## src/rtl/mult_pkg.sv

```systemverilog
// Shared types for the sequential shift-and-add multiplier: FSM state encoding
// and its width.
package mult_pkg;

  localparam int STATE_W = 3;

  typedef enum logic [STATE_W-1:0] {
    IDLE  = 3'd0,
    CHECK = 3'd1,
    ADD   = 3'd2,
    SHIFT = 3'd3,
    FIX   = 3'd4,
    DONE  = 3'd5
  } state_t;

endpackage

```

## src/rtl/mult_sign_cond.sv

```systemverilog
// Operand conditioner: turns a W-bit operand into its unsigned magnitude plus a
// sign bit; in unsigned mode the operand passes through with sign 0.
module mult_sign_cond #(
  parameter int W = 8
) (
  input  logic [W-1:0] op,
  input  logic         sgn,
  output logic [W-1:0] mag,
  output logic         neg
);

  assign neg = sgn & op[W-1];
  // Negating -2^(W-1) yields 2^(W-1), which is the correct unsigned magnitude.
  assign mag = neg ? ('0 - op) : op;

endmodule

```

## src/rtl/mult_seq_n.sv

```systemverilog
// W-bit sequential shift-and-add multiplier, unsigned or signed per operation.
// Handshake: init is accepted only in IDLE; busy covers cycles 1..DONE; done pulses once with pp valid.
module mult_seq_n
  import mult_pkg::*;
#(
  parameter int W = 8
) (
  input  logic               clk,
  input  logic               rst,
  input  logic               init,
  input  logic               sgn,
  input  logic [W-1:0]       MR,
  input  logic [W-1:0]       MD,
  output logic               busy,
  output logic               done,
  output logic [2*W-1:0]     pp,
  output logic [STATE_W-1:0] dbg_state
);

  state_t         state, state_nx;
  logic [2*W-1:0] a;
  logic [W-1:0]   b;
  logic           neg;

  logic [W-1:0]   mr_mag, md_mag;
  logic           mr_neg, md_neg;

  mult_sign_cond #(.W(W)) u_cond_mr (.op(MR), .sgn(sgn), .mag(mr_mag), .neg(mr_neg));
  mult_sign_cond #(.W(W)) u_cond_md (.op(MD), .sgn(sgn), .mag(md_mag), .neg(md_neg));

  always_comb begin
    state_nx = state;
    case (state)
      IDLE:    if (init) state_nx = CHECK;
      CHECK: begin
        if (b == '0)    state_nx = FIX;
        else if (b[0])  state_nx = ADD;
        else            state_nx = SHIFT;
      end
      ADD:     state_nx = SHIFT;
      SHIFT:   state_nx = CHECK;
      FIX:     state_nx = DONE;
      DONE:    state_nx = IDLE;
      default: state_nx = IDLE;
    endcase
  end

  always_ff @(posedge clk) begin
    if (rst) begin
      state <= IDLE;
      a     <= '0;
      b     <= '0;
      neg   <= 1'b0;
      pp    <= '0;
    end else begin
      state <= state_nx;
      case (state)
        IDLE: begin
          if (init) begin
            a   <= {{W{1'b0}}, md_mag};
            b   <= mr_mag;
            pp  <= '0;
            // A zero operand forces a +0 result, so the sign flag is dropped.
            neg <= (mr_neg ^ md_neg) & (|MR) & (|MD);
          end
        end
        ADD:   pp <= pp + a;
        SHIFT: begin
          a <= a << 1;
          b <= b >> 1;
        end
        FIX:   if (neg) pp <= '0 - pp;
        default: ;
      endcase
    end
  end

  assign busy      = (state == CHECK) || (state == ADD) || (state == SHIFT) ||
                     (state == FIX)   || (state == DONE);
  assign done      = (state == DONE);
  assign dbg_state = state;

endmodule

```

## config.mk

```make
export PLATFORM = asap7
export DESIGN_NAME = mult_seq_n
export DESIGN_NICKNAME = d
export VERILOG_FILES = /design/src/rtl/mult_pkg.sv /design/src/rtl/mult_sign_cond.sv /design/src/rtl/mult_seq_n.sv
export SDC_FILE = /design/constraint.sdc
export NUM_CORES = 1
export LEC_CHECK = 0
export BUFFER_PORTS_ARGS = -buffer_cell BUFx2_ASAP7_75t_R
export CORE_ASPECT_RATIO = 1.75
export CORE_UTILIZATION = 41
export CORNER = BC
export CTS_CLUSTER_DIAMETER = 10
export DETAILED_ROUTE_END_ITERATION = 7
export GPL_TIMING_DRIVEN = 0
export MAX_ROUTING_LAYER = M5
export PLACE_DENSITY = 0.57
export SETUP_SLACK_MARGIN = 20.0
export SLEW_MARGIN = 20
export SYNTH_ARGS = -nofsm -noshare
export SYNTH_HDL_FRONTEND = slang
export SYNTH_HIERARCHICAL = 1
export SYNTH_MINIMUM_KEEP_SIZE = 0
export SYNTH_SLANG_ARGS = --single-unit
```

## constraint.sdc

```tcl
# times in ps, capacitances in fF
create_clock -name clk -period 620 [get_ports clk]
set_clock_uncertainty 5 [all_clocks]
set_input_delay 62 -clock clk [delete_from_list [all_inputs] [get_ports clk]]
set_output_delay 62 -clock clk [all_outputs]
set_load 1 [all_outputs]
```

==> results.sh, run 1 <==
export IMPL_die_area_um2=185
export IMPL_setup_viol=0
export IMPL_period_needed_ps=271
export IMPL_start_kind="flip-flop"
export IMPL_arrival_ps=310
export IMPL_finalNetCount=521
export IMPL_start_util_pct=41.6
export IMPL_setup_tns_ps=0
export IMPL_die_h_um=17.2
export IMPL_slew_headroom_pct=83.8
export IMPL_min_to="pp[3]"
export IMPL_pre_cts_slack_ps=345
export IMPL_worstSkewPairLatency_ps=45
export IMPL_status="finished clean"
export IMPL_p_total_mw=0.649
export IMPL_root_buffer="BUFx4"
export IMPL_antenna_cells=0
export IMPL_post_route_period_util_pct=43.7
export IMPL_syn_avg_cell_area_um2=0.120
export IMPL_numCtsBuffers=5
export IMPL_synth_top_area_share_pct=23.6
export IMPL_wl_per_cell_um=2.00
export IMPL_yosys_warnings=34
export IMPL_drt_drc_violations_left=0
export IMPL_clk_pin_slew_worst_paths_ps=22
export IMPL_powerDensity_nw_per_um2=10600
export IMPL_endpoint_kind="flip-flop"
export IMPL_cts_tree="built"
export IMPL_ys_flop_type="DFFHQNx1"
export IMPL_synthTopCellsByArea="DFFHQNx1, OA21x2, XOR2x2"
export IMPL_grt_pass1_vias=3972
export IMPL_ys_seq_area_share_pct=23.6
export IMPL_rsz0062_at_grt="no"
export IMPL_synth_commonest_cells="INVx1, OA21x2, DFFHQNx1, NOR2x1"
export IMPL_synthArstFlopShare_pct=0
export IMPL_core_area_um2=131
export IMPL_hpwl_um=1000
export IMPL_synth_area_um2=54.4
export IMPL_worst_setup_path_type="reg2reg"
export IMPL_io_buffers=40
export IMPL_grt_pass1_wl_um=1920
export IMPL_htreeDepth=2
export IMPL_worstPathRequired_ps=659
export IMPL_grt_total_usage_pct=10.8
export IMPL_r2r_cells=9
export IMPL_ys_seq_elements=44
export IMPL_gp_congestion=0.657
export IMPL_r2r_setup_slack_ps=349
export IMPL_cts_sinks=44
export IMPL_slew_viol_final=0
export IMPL_yosysTopAreaCell="DFFHQNx1"
export IMPL_grt_max_degree=15
export IMPL_synth_cells=453
export IMPL_max_freq_ghz=3.69
export IMPL_antenna_left=0
export IMPL_ir_worst_vdd_mv=2.39
export IMPL_fin_ws_ps=349
export IMPL_cts_resized=0
export IMPL_clk_path_buf_depth=2
export IMPL_hold_class="in2reg"
export IMPL_crit_fanout=8
export IMPL_drive_gt1_share_pct=44.5
export IMPL_drt_iter0_drc=72
export IMPL_firstDrtPassIters=4
export IMPL_tightest_slew_ps=51.7
export IMPL_drt_wl_total_um=1230
export IMPL_vias=4102
export IMPL_yosysUniqueCellTypes=40
export IMPL_whs_path_depth=2
export IMPL_grt_overflow=0
export IMPL_die_w_um=10.7
export IMPL_hold_violations=0
export IMPL_min_from="rst"
export IMPL_areaGrowthSynthToFinish_pct=12.8
export IMPL_syn_num_nets=474
export IMPL_cellLeakagePower_nw=41.8
export IMPL_yosysMostFrequentCell="INVx1"
export IMPL_fp_row_count=56
export IMPL_postCtsSetupBuffers=0
export IMPL_pin_count=41
export IMPL_rr_startpoint="pp[1]"
export IMPL_cts_hold_buf=0
export IMPL_vias_per_cell=6.69
export IMPL_r2r_end="pp[8]"
export IMPL_cap_violations=0
[worst max-delay path by stage]
stage               startpoint    end  slack (ps)  depth (start not counted)
floorplan                pp[1]  pp[8]         357                          9
global placement         pp[1]  pp[8]         345                          9
detailed placement       pp[1]  pp[8]         345                          9
CTS                      pp[1]  pp[8]         349                          9
global route             pp[1]  pp[8]         341                          9
finish                   pp[1]  pp[8]         349                          9
[metrics by stage]
step                      area [um2]  hold slack, ps  util (%)  cells
after global routing            61.4            23.1      47.0    613
after detailed placement        60.6            44.0      46.4    605
after global placement          60.6            43.7      46.4    605
final                           61.4            22.8      47.0    613
after floorplan                 54.4            41.5         -    453
after CTS                       61.4            22.9      47.0    613
[worst max-delay path: stages (launching register included)]
cell and delay [ps]:
DFFHQNx1 58, INVx1 22, FAx1 30, MAJx2 23
MAJx2 20, OA21x2 20, OA21x2 19, XNOR2x2 25
AO221x1 21, OA211x2 25
[flip-flops by register name, summed over array words and instances (netlist names)]
register and cells:
pp 16, dbg_state 3, b 8, a 16, neg 1
[metal layers]
metal / wire length (um) / global-route usage [%] / vias to the layer above
M6: 0 / - / 0
M1: - / - / 1664
M3: 754 / 21.2 / 118
M2: 411 / 14.4 / 2291
M5: 33 / 2.44 / 0
M7: 0 / - / -
M4: 29 / 0.940 / 29
[logic make-up after synthesis]
family	count (synthesis)	synth area share [%]
adder cells (fa/ha/maj)	14	3.51
AO/OA/AOI/OAI	122	25.8
flip-flops	44	23.6
buffers and inverters	83	9.25
AND/OR/NAND/NOR	147	25.1
XOR/XNOR	43	12.8
[cells in the final DEF (no fill, tap or decap), drive strengths merged, types with 2 or more instances in the layout]
cell type	Yosys	layout
OR4	4	4
OR2	10	10
OA21	45	45
AND4	10	10
AOI21	5	5
NOR2	27	27
AO21	17	17
OR5	4	4
XOR2	24	24
AO32	3	3
AO221	11	11
AOI211	3	3
BUF	35	81
NOR3	2	2
OR3	24	24
MAJ	13	13
AND2	18	18
AO22	14	14
NAND2	21	21
OA211	8	8
INV	48	50
OAI21	10	10
AND5	4	4
DFFHQN	44	44
AND3	23	23
XNOR2	19	19
[power breakdown]
group / internal [mW] / switching (mW) / total, mW
Sequential: 0.149 / 0.0219 / 0.171
Combinational: 0.207 / 0.205 / 0.412
Clock: 0.0256 / 0.0410 / 0.0666
Total: 0.381 / 0.268 / 0.649
[layout make-up]
cell class | instances | area (um2)
Clock inverter | 2 | 0.175
Clock buffer | 6 | 0.627
Fill cell | 728 | 69.3
Inverter | 48 | 2.10
Sequential cell | 44 | 12.8
Timing Repair Buffer | 40 | 2.92
Buffer | 35 | 2.93
Tap cell | 112 | 3.27
Multi-Input combinational cell | 326 | 36.5
No activity file was read; power rests on OpenSTA's default activity.
==> inputs of run 2 (changes only) <==
- clock period: 620 -> 280 ps (I/O delays scaled with it)
==> results.sh, run 2 (synthesis results as in run 1) <==
export IMPL_status="finished clean"
export IMPL_p_int_mw=0.849
export IMPL_fp_row_count=56
export IMPL_cts_tree="built"
export IMPL_p_total_mw=1.44
export IMPL_r2r_end="pp[8]"
export IMPL_whs_path_depth=3
export IMPL_pwr_share_seq_pct=25.9
export IMPL_cellLeakagePower_nw=42.3
export IMPL_die_h_um=17.2
export IMPL_final_cell_mix="BUFx2, INVx1, OA21x2, DFFHQNx1, NOR2x1"
export IMPL_worstPathRequired_ps=319
export IMPL_setup_tns_ps=0
export IMPL_drt_drc_violations_left=0
export IMPL_rsz0062_at_grt="no"
export IMPL_die_w_um=10.7
export IMPL_grt_overflow=0
export IMPL_io_buffers=40
export IMPL_max_freq_ghz=3.95
export IMPL_min_to="pp[3]"
export IMPL_pin_count=41
export IMPL_antenna_left=0
export IMPL_layout_cells_most_common="BUFx2"
export IMPL_core_area_um2=131
export IMPL_powerDensity_nw_per_um2=23400
export IMPL_endpoint_kind="flip-flop"
export IMPL_pwr_share_comb_pct=64.0
export IMPL_worstSkewPairLatency_ps=45
export IMPL_cap_violations=0
export IMPL_grt_pass1_wl_um=1930
export IMPL_grt_total_usage_pct=10.9
export IMPL_clk_pin_slew_worst_paths_ps=20
export IMPL_ir_worst_vdd_mv=5.93
export IMPL_start_kind="flip-flop"
export IMPL_clk_path_buf_depth=2
export IMPL_clock_power_share_pct=10.1
export IMPL_p_switching_mw=0.594
export IMPL_hpwl_um=1010
export IMPL_numCtsBuffers=5
export IMPL_gp_congestion=0.656
export IMPL_arrival_ps=292
export IMPL_die_area_um2=185
export IMPL_top_regs="a: 16 flops, pp: 16 flops, b: 8 flops"
export IMPL_drt_iter0_drc=105
export IMPL_antenna_cells=0
export IMPL_hold_violations=0
export IMPL_post_route_period_util_pct=90.4
export IMPL_finalNetCount=525
export IMPL_start_util_pct=41.6
export IMPL_min_from="rst"
export IMPL_setup_viol=0
export IMPL_hold_class="in2reg"
export IMPL_grt_max_degree=15
export IMPL_worst_setup_path_type="reg2reg"
export IMPL_r2r_cells=10
export IMPL_vias=4069
export IMPL_r2r_setup_slack_ps=27
export IMPL_rr_startpoint="pp[0]"
export IMPL_root_buffer="BUFx4"
export IMPL_drive_gt1_share_pct=45.3
export IMPL_swShare_pct=41.2
export IMPL_slew_viol_final=0
export IMPL_drt_wl_total_um=1240
export IMPL_areaGrowthSynthToFinish_pct=13.5
export IMPL_firstDrtPassIters=2
export IMPL_fillers=767
export IMPL_crit_fanout=9
export IMPL_htreeDepth=2
export IMPL_slew_headroom_pct=84.4
export IMPL_cts_sinks=44
export IMPL_vias_per_cell=6.59
export IMPL_period_needed_ps=253
export IMPL_tightest_slew_ps=49.8
export IMPL_wl_per_cell_um=2.01
export IMPL_grt_pass1_vias=4000
[run 2: cell count changes in the layout (fill, tap and decap cells not counted), sizes merged]
cell | before | now
BUF | 81 | 85
[run 2: area by class of cell]
| type | instances | area, um2 | share of cell area, % |
|---|---|---|---|
| multi-input cells | 326 | 36.5 | 59.2 |
| flip-flops and latches | 44 | 12.9 | 20.8 |
| well taps | 112 | 3.27 | 5.29 |
| repair buffers | 44 | 3.24 | 5.24 |
| plain buffers | 35 | 2.93 | 4.75 |
| inverters | 48 | 2.10 | 3.40 |
| clock buffers | 6 | 0.627 | 1.02 |
| clock inverters | 2 | 0.175 | 0.283 |
[run 2: repair_timing]
action / CTS / global route
gates resized for setup: 0 / 1
hold endpoints to repair: 3 / 0
cloned: 0 / 0
hold buffers: 2 / 0
endpoints found under the setup margin: 1 / 1
pin swaps: 0 / 1
setup buffers: 1 / 1
[run 2: worst max-delay path, cell delays in order, from the launching register on]
cell and delay (ps):
DFFHQNx1 41, BUFx6f 17, NOR2x1 11, FAx1 24, MAJx2 23, MAJx2 20, OA21x2 20, OA21x2 19
XNOR2x2 25, AO221x1 21, OA211x2 25
[run 2: worst max-delay path by stage]
stage	endpoint	slack [ps]	depth (start not counted)	from
5_1_grt	pp[8]	21	10	pp[0]
3_3_place_gp	pp[8]	12	9	pp[1]
4_1_cts	pp[8]	21	9	a[0]
2_1_floorplan	pp[8]	23	9	pp[1]
6_report	pp[8]	27	10	pp[0]
3_5_place_dp	pp[8]	12	9	pp[1]
[run 2: stage by stage]
step | setup slack, ps | std cells | instance area (um2) | utilization [%] | hold slack, ps
5_1_grt | 20.6 | 617 | 61.7 | 47.2 | 0.472
3_3_place_gp | 12.0 | 605 | 60.6 | 46.4 | 38.9
2_1_floorplan | 22.8 | 453 | 54.4 | - | 18.3
4_1_cts | 21.2 | 616 | 61.6 | 47.2 | 0.620
6_report | 26.9 | 617 | 61.7 | 47.2 | 1.52
3_5_place_dp | 12.0 | 605 | 60.6 | 46.4 | 38.4
[run 2: power by group through the flow]
stage	clock, mW	combinational, mW	sequential (mW)
after floorplan	0	0.779	0.382
after global placement	0	0.907	0.389
after detailed placement	0	0.914	0.389
after CTS	0.148	0.924	0.375
after global routing	0.155	0.957	0.378
final	0.146	0.923	0.374
[run 2: per-layer routing]
metal  vias up  GRT usage [%]  wire length (um)  share of wire (%)
M1        1671              -                 -                  -
M2        2237           14.6               408                 33
M3         127           21.0               747                 60
M4          34           1.10                40                3.2
M5           0           2.82                45                3.6
M6           0              -                 0                  0
M7           -              -                 0                  0
==> inputs of run 3 (changes only) <==
- CELL_PAD_IN_SITES_DETAIL_PLACEMENT: unset -> 1
- CELL_PAD_IN_SITES_GLOBAL_PLACEMENT: unset -> 1
- CTS_BUF_LIST: unset -> BUFx8_ASAP7_75t_R
- HOLD_SLACK_MARGIN: unset -> 5.0
- PLACE_DENSITY: 0.57 -> 0.69
==> results.sh, run 3 (synthesis results as in run 1) <==
export IMPL_busiest_layer="M3"
export IMPL_hpwl_um=1100
export IMPL_layout_cells_most_common="BUFx2"
export IMPL_antenna_cells=0
export IMPL_grt_pass1_vias=4238
export IMPL_gp_congestion=0.662
export IMPL_areaGrowthSynthToFinish_pct=14.2
export IMPL_vias_per_cell=6.65
export IMPL_clock_power_share_pct=11.6
export IMPL_p_int_mw=0.882
export IMPL_cap_violations=0
export IMPL_grt_max_degree=14
export IMPL_grt_overflow=0
export IMPL_top_regs="a: 16 flops, pp: 16 flops, b: 8 flops"
export IMPL_pin_count=41
export IMPL_finalNetCount=526
export IMPL_worstPathRequired_ps=311
export IMPL_setup_tns_ps=0
export IMPL_postPlaceCellArea_um2=60.6
export IMPL_endpoint_kind="flip-flop"
export IMPL_pwr_share_seq_pct=25.6
export IMPL_clk_path_buf_depth=2
export IMPL_r2r_cells=10
export IMPL_tightest_slew_ps=49.1
export IMPL_fillers=924
export IMPL_post_route_period_util_pct=90.3
export IMPL_die_area_um2=185
export IMPL_drt_iter0_drc=73
export IMPL_rr_startpoint="pp[0]"
export IMPL_cts_sinks=44
export IMPL_utilization_pct=47.5
export IMPL_rsz0062_at_grt="no"
export IMPL_root_buffer="BUFx8"
export IMPL_worstSkewPairLatency_ps=38
export IMPL_min_from="init"
export IMPL_numCtsBuffers=5
export IMPL_start_kind="flip-flop"
export IMPL_r2r_setup_slack_ps=27
export IMPL_start_util_pct=41.6
export IMPL_p_total_mw=1.48
export IMPL_io_buffers=40
export IMPL_stdcell_area_um2=62.1
export IMPL_drt_drc_violations_left=0
export IMPL_cts_tree="built"
export IMPL_firstDrtPassIters=4
export IMPL_slew_viol_final=0
export IMPL_htreeDepth=2
export IMPL_worst_setup_path_type="reg2reg"
export IMPL_m2_usage_pct=15.2
export IMPL_grt_pass1_wl_um=2100
export IMPL_wl_per_cell_um=2.19
export IMPL_period_needed_ps=253
export IMPL_hold_class="in2reg"
export IMPL_slew_headroom_pct=84.7
export IMPL_drt_wl_total_um=1350
export IMPL_final_cell_mix="BUFx2, INVx1, OA21x2, DFFHQNx1, NOR2x1"
export IMPL_max_freq_ghz=3.95
export IMPL_setup_viol=0
export IMPL_fp_row_count=56
export IMPL_swShare_pct=40.4
export IMPL_m4_usage_pct=0.918
export IMPL_core_area_um2=131
export IMPL_arrival_ps=284
export IMPL_hold_violations=0
export IMPL_die_h_um=17.2
export IMPL_antenna_left=0
export IMPL_clk_pin_slew_worst_paths_ps=15
export IMPL_p_switching_mw=0.599
export IMPL_crit_fanout=9
export IMPL_min_to="dbg_state[0]"
export IMPL_die_w_um=10.7
export IMPL_cellLeakagePower_nw=42.8
export IMPL_status="finished clean"
export IMPL_drive_gt1_share_pct=45.5
export IMPL_pwr_share_comb_pct=62.8
export IMPL_r2r_end="pp[8]"
export IMPL_vias=4100
export IMPL_gr_usage_m3_pct=24.2
export IMPL_grt_total_usage_pct=11.9
export IMPL_whs_path_depth=2
export IMPL_powerDensity_nw_per_um2=23800
export IMPL_ir_worst_vdd_mv=4.44
[run 3: changes by cell type in the layout (fill, tap and decap cells not counted)]
cell    change
BUFx4       -5
BUFx3       +2
BUFx4f      -1
INVx3       -1
BUFx8       +5
NOR2x1      -1
INVx2       +1
NOR2x2      +1
INVx5       -1
BUFx2       -1
INVx4       +1
[run 3: through the flow]
step | worst slack, ps | std cells | hold slack [ps]
finish | 27.1 | 617 | 8.23
global route | 20.5 | 617 | 7.20
CTS | 21.1 | 614 | 6.60
detailed placement | 11.0 | 605 | 39.2
global placement | 12.2 | 605 | 38.9
floorplan | 22.8 | 453 | 18.3
[run 3: what timing repair did]
action,4_1_cts,5_1_grt
cloned,0,0
resized for setup,0,2
pin swaps,1,2
endpoints found under the hold margin,2,0
setup buffers,1,3
hold buffers,1,0
endpoints found under the setup margin,1,1
[run 3: routing by layer]
metal / vias to the layer above / wire [um]
M6: 0 / 0
M3: 118 / 855
M1: 1673 / -
M2: 2283 / 431
M4: 26 / 35
M5: 0 / 28
M7: - / 0
[run 3: cell type report]
type / instances / area, um2 / area share (%)
clock buffer: 5 / 0.875 / 1.41
buffer: 35 / 2.93 / 4.72
tap: 112 / 3.27 / 5.26
sequential: 44 / 12.9 / 20.7
multi-input combinational: 326 / 36.6 / 58.9
inverter: 48 / 2.10 / 3.38
clock inverter: 2 / 0.146 / 0.235
timing repair buffer: 45 / 3.34 / 5.38
[run 3: critical path, cell delays in order, from the launching register on]
cell      delay (ps)
DFFHQNx1          40
BUFx6f            17
NOR2x2             9
FAx1              22
MAJx2             24
MAJx2             20
OA21x2            20
OA21x2            19
XNOR2x2           25
AO221x1           21
OA211x2           25
[run 3: worst max path at each step]
stage               start     to  slack [ps]  depth (start not counted)
floorplan           pp[1]  pp[8]          23                          9
global placement    pp[1]  pp[8]          12                          9
detailed placement  pp[1]  pp[8]          11                          9
CTS                 pp[1]  pp[8]          21                          9
global route        pp[0]  pp[8]          20                         10
finish              pp[0]  pp[8]          27                         10
[run 3: power by group through the flow]
stage | Clock, mW | Combinational, mW | Sequential (mW)
detailed placement | 0 | 0.921 | 0.389
global placement | 0 | 0.912 | 0.388
global route | 0.181 | 0.967 | 0.382
finish | 0.172 | 0.930 | 0.378
floorplan | 0 | 0.779 | 0.382
CTS | 0.175 | 0.924 | 0.381
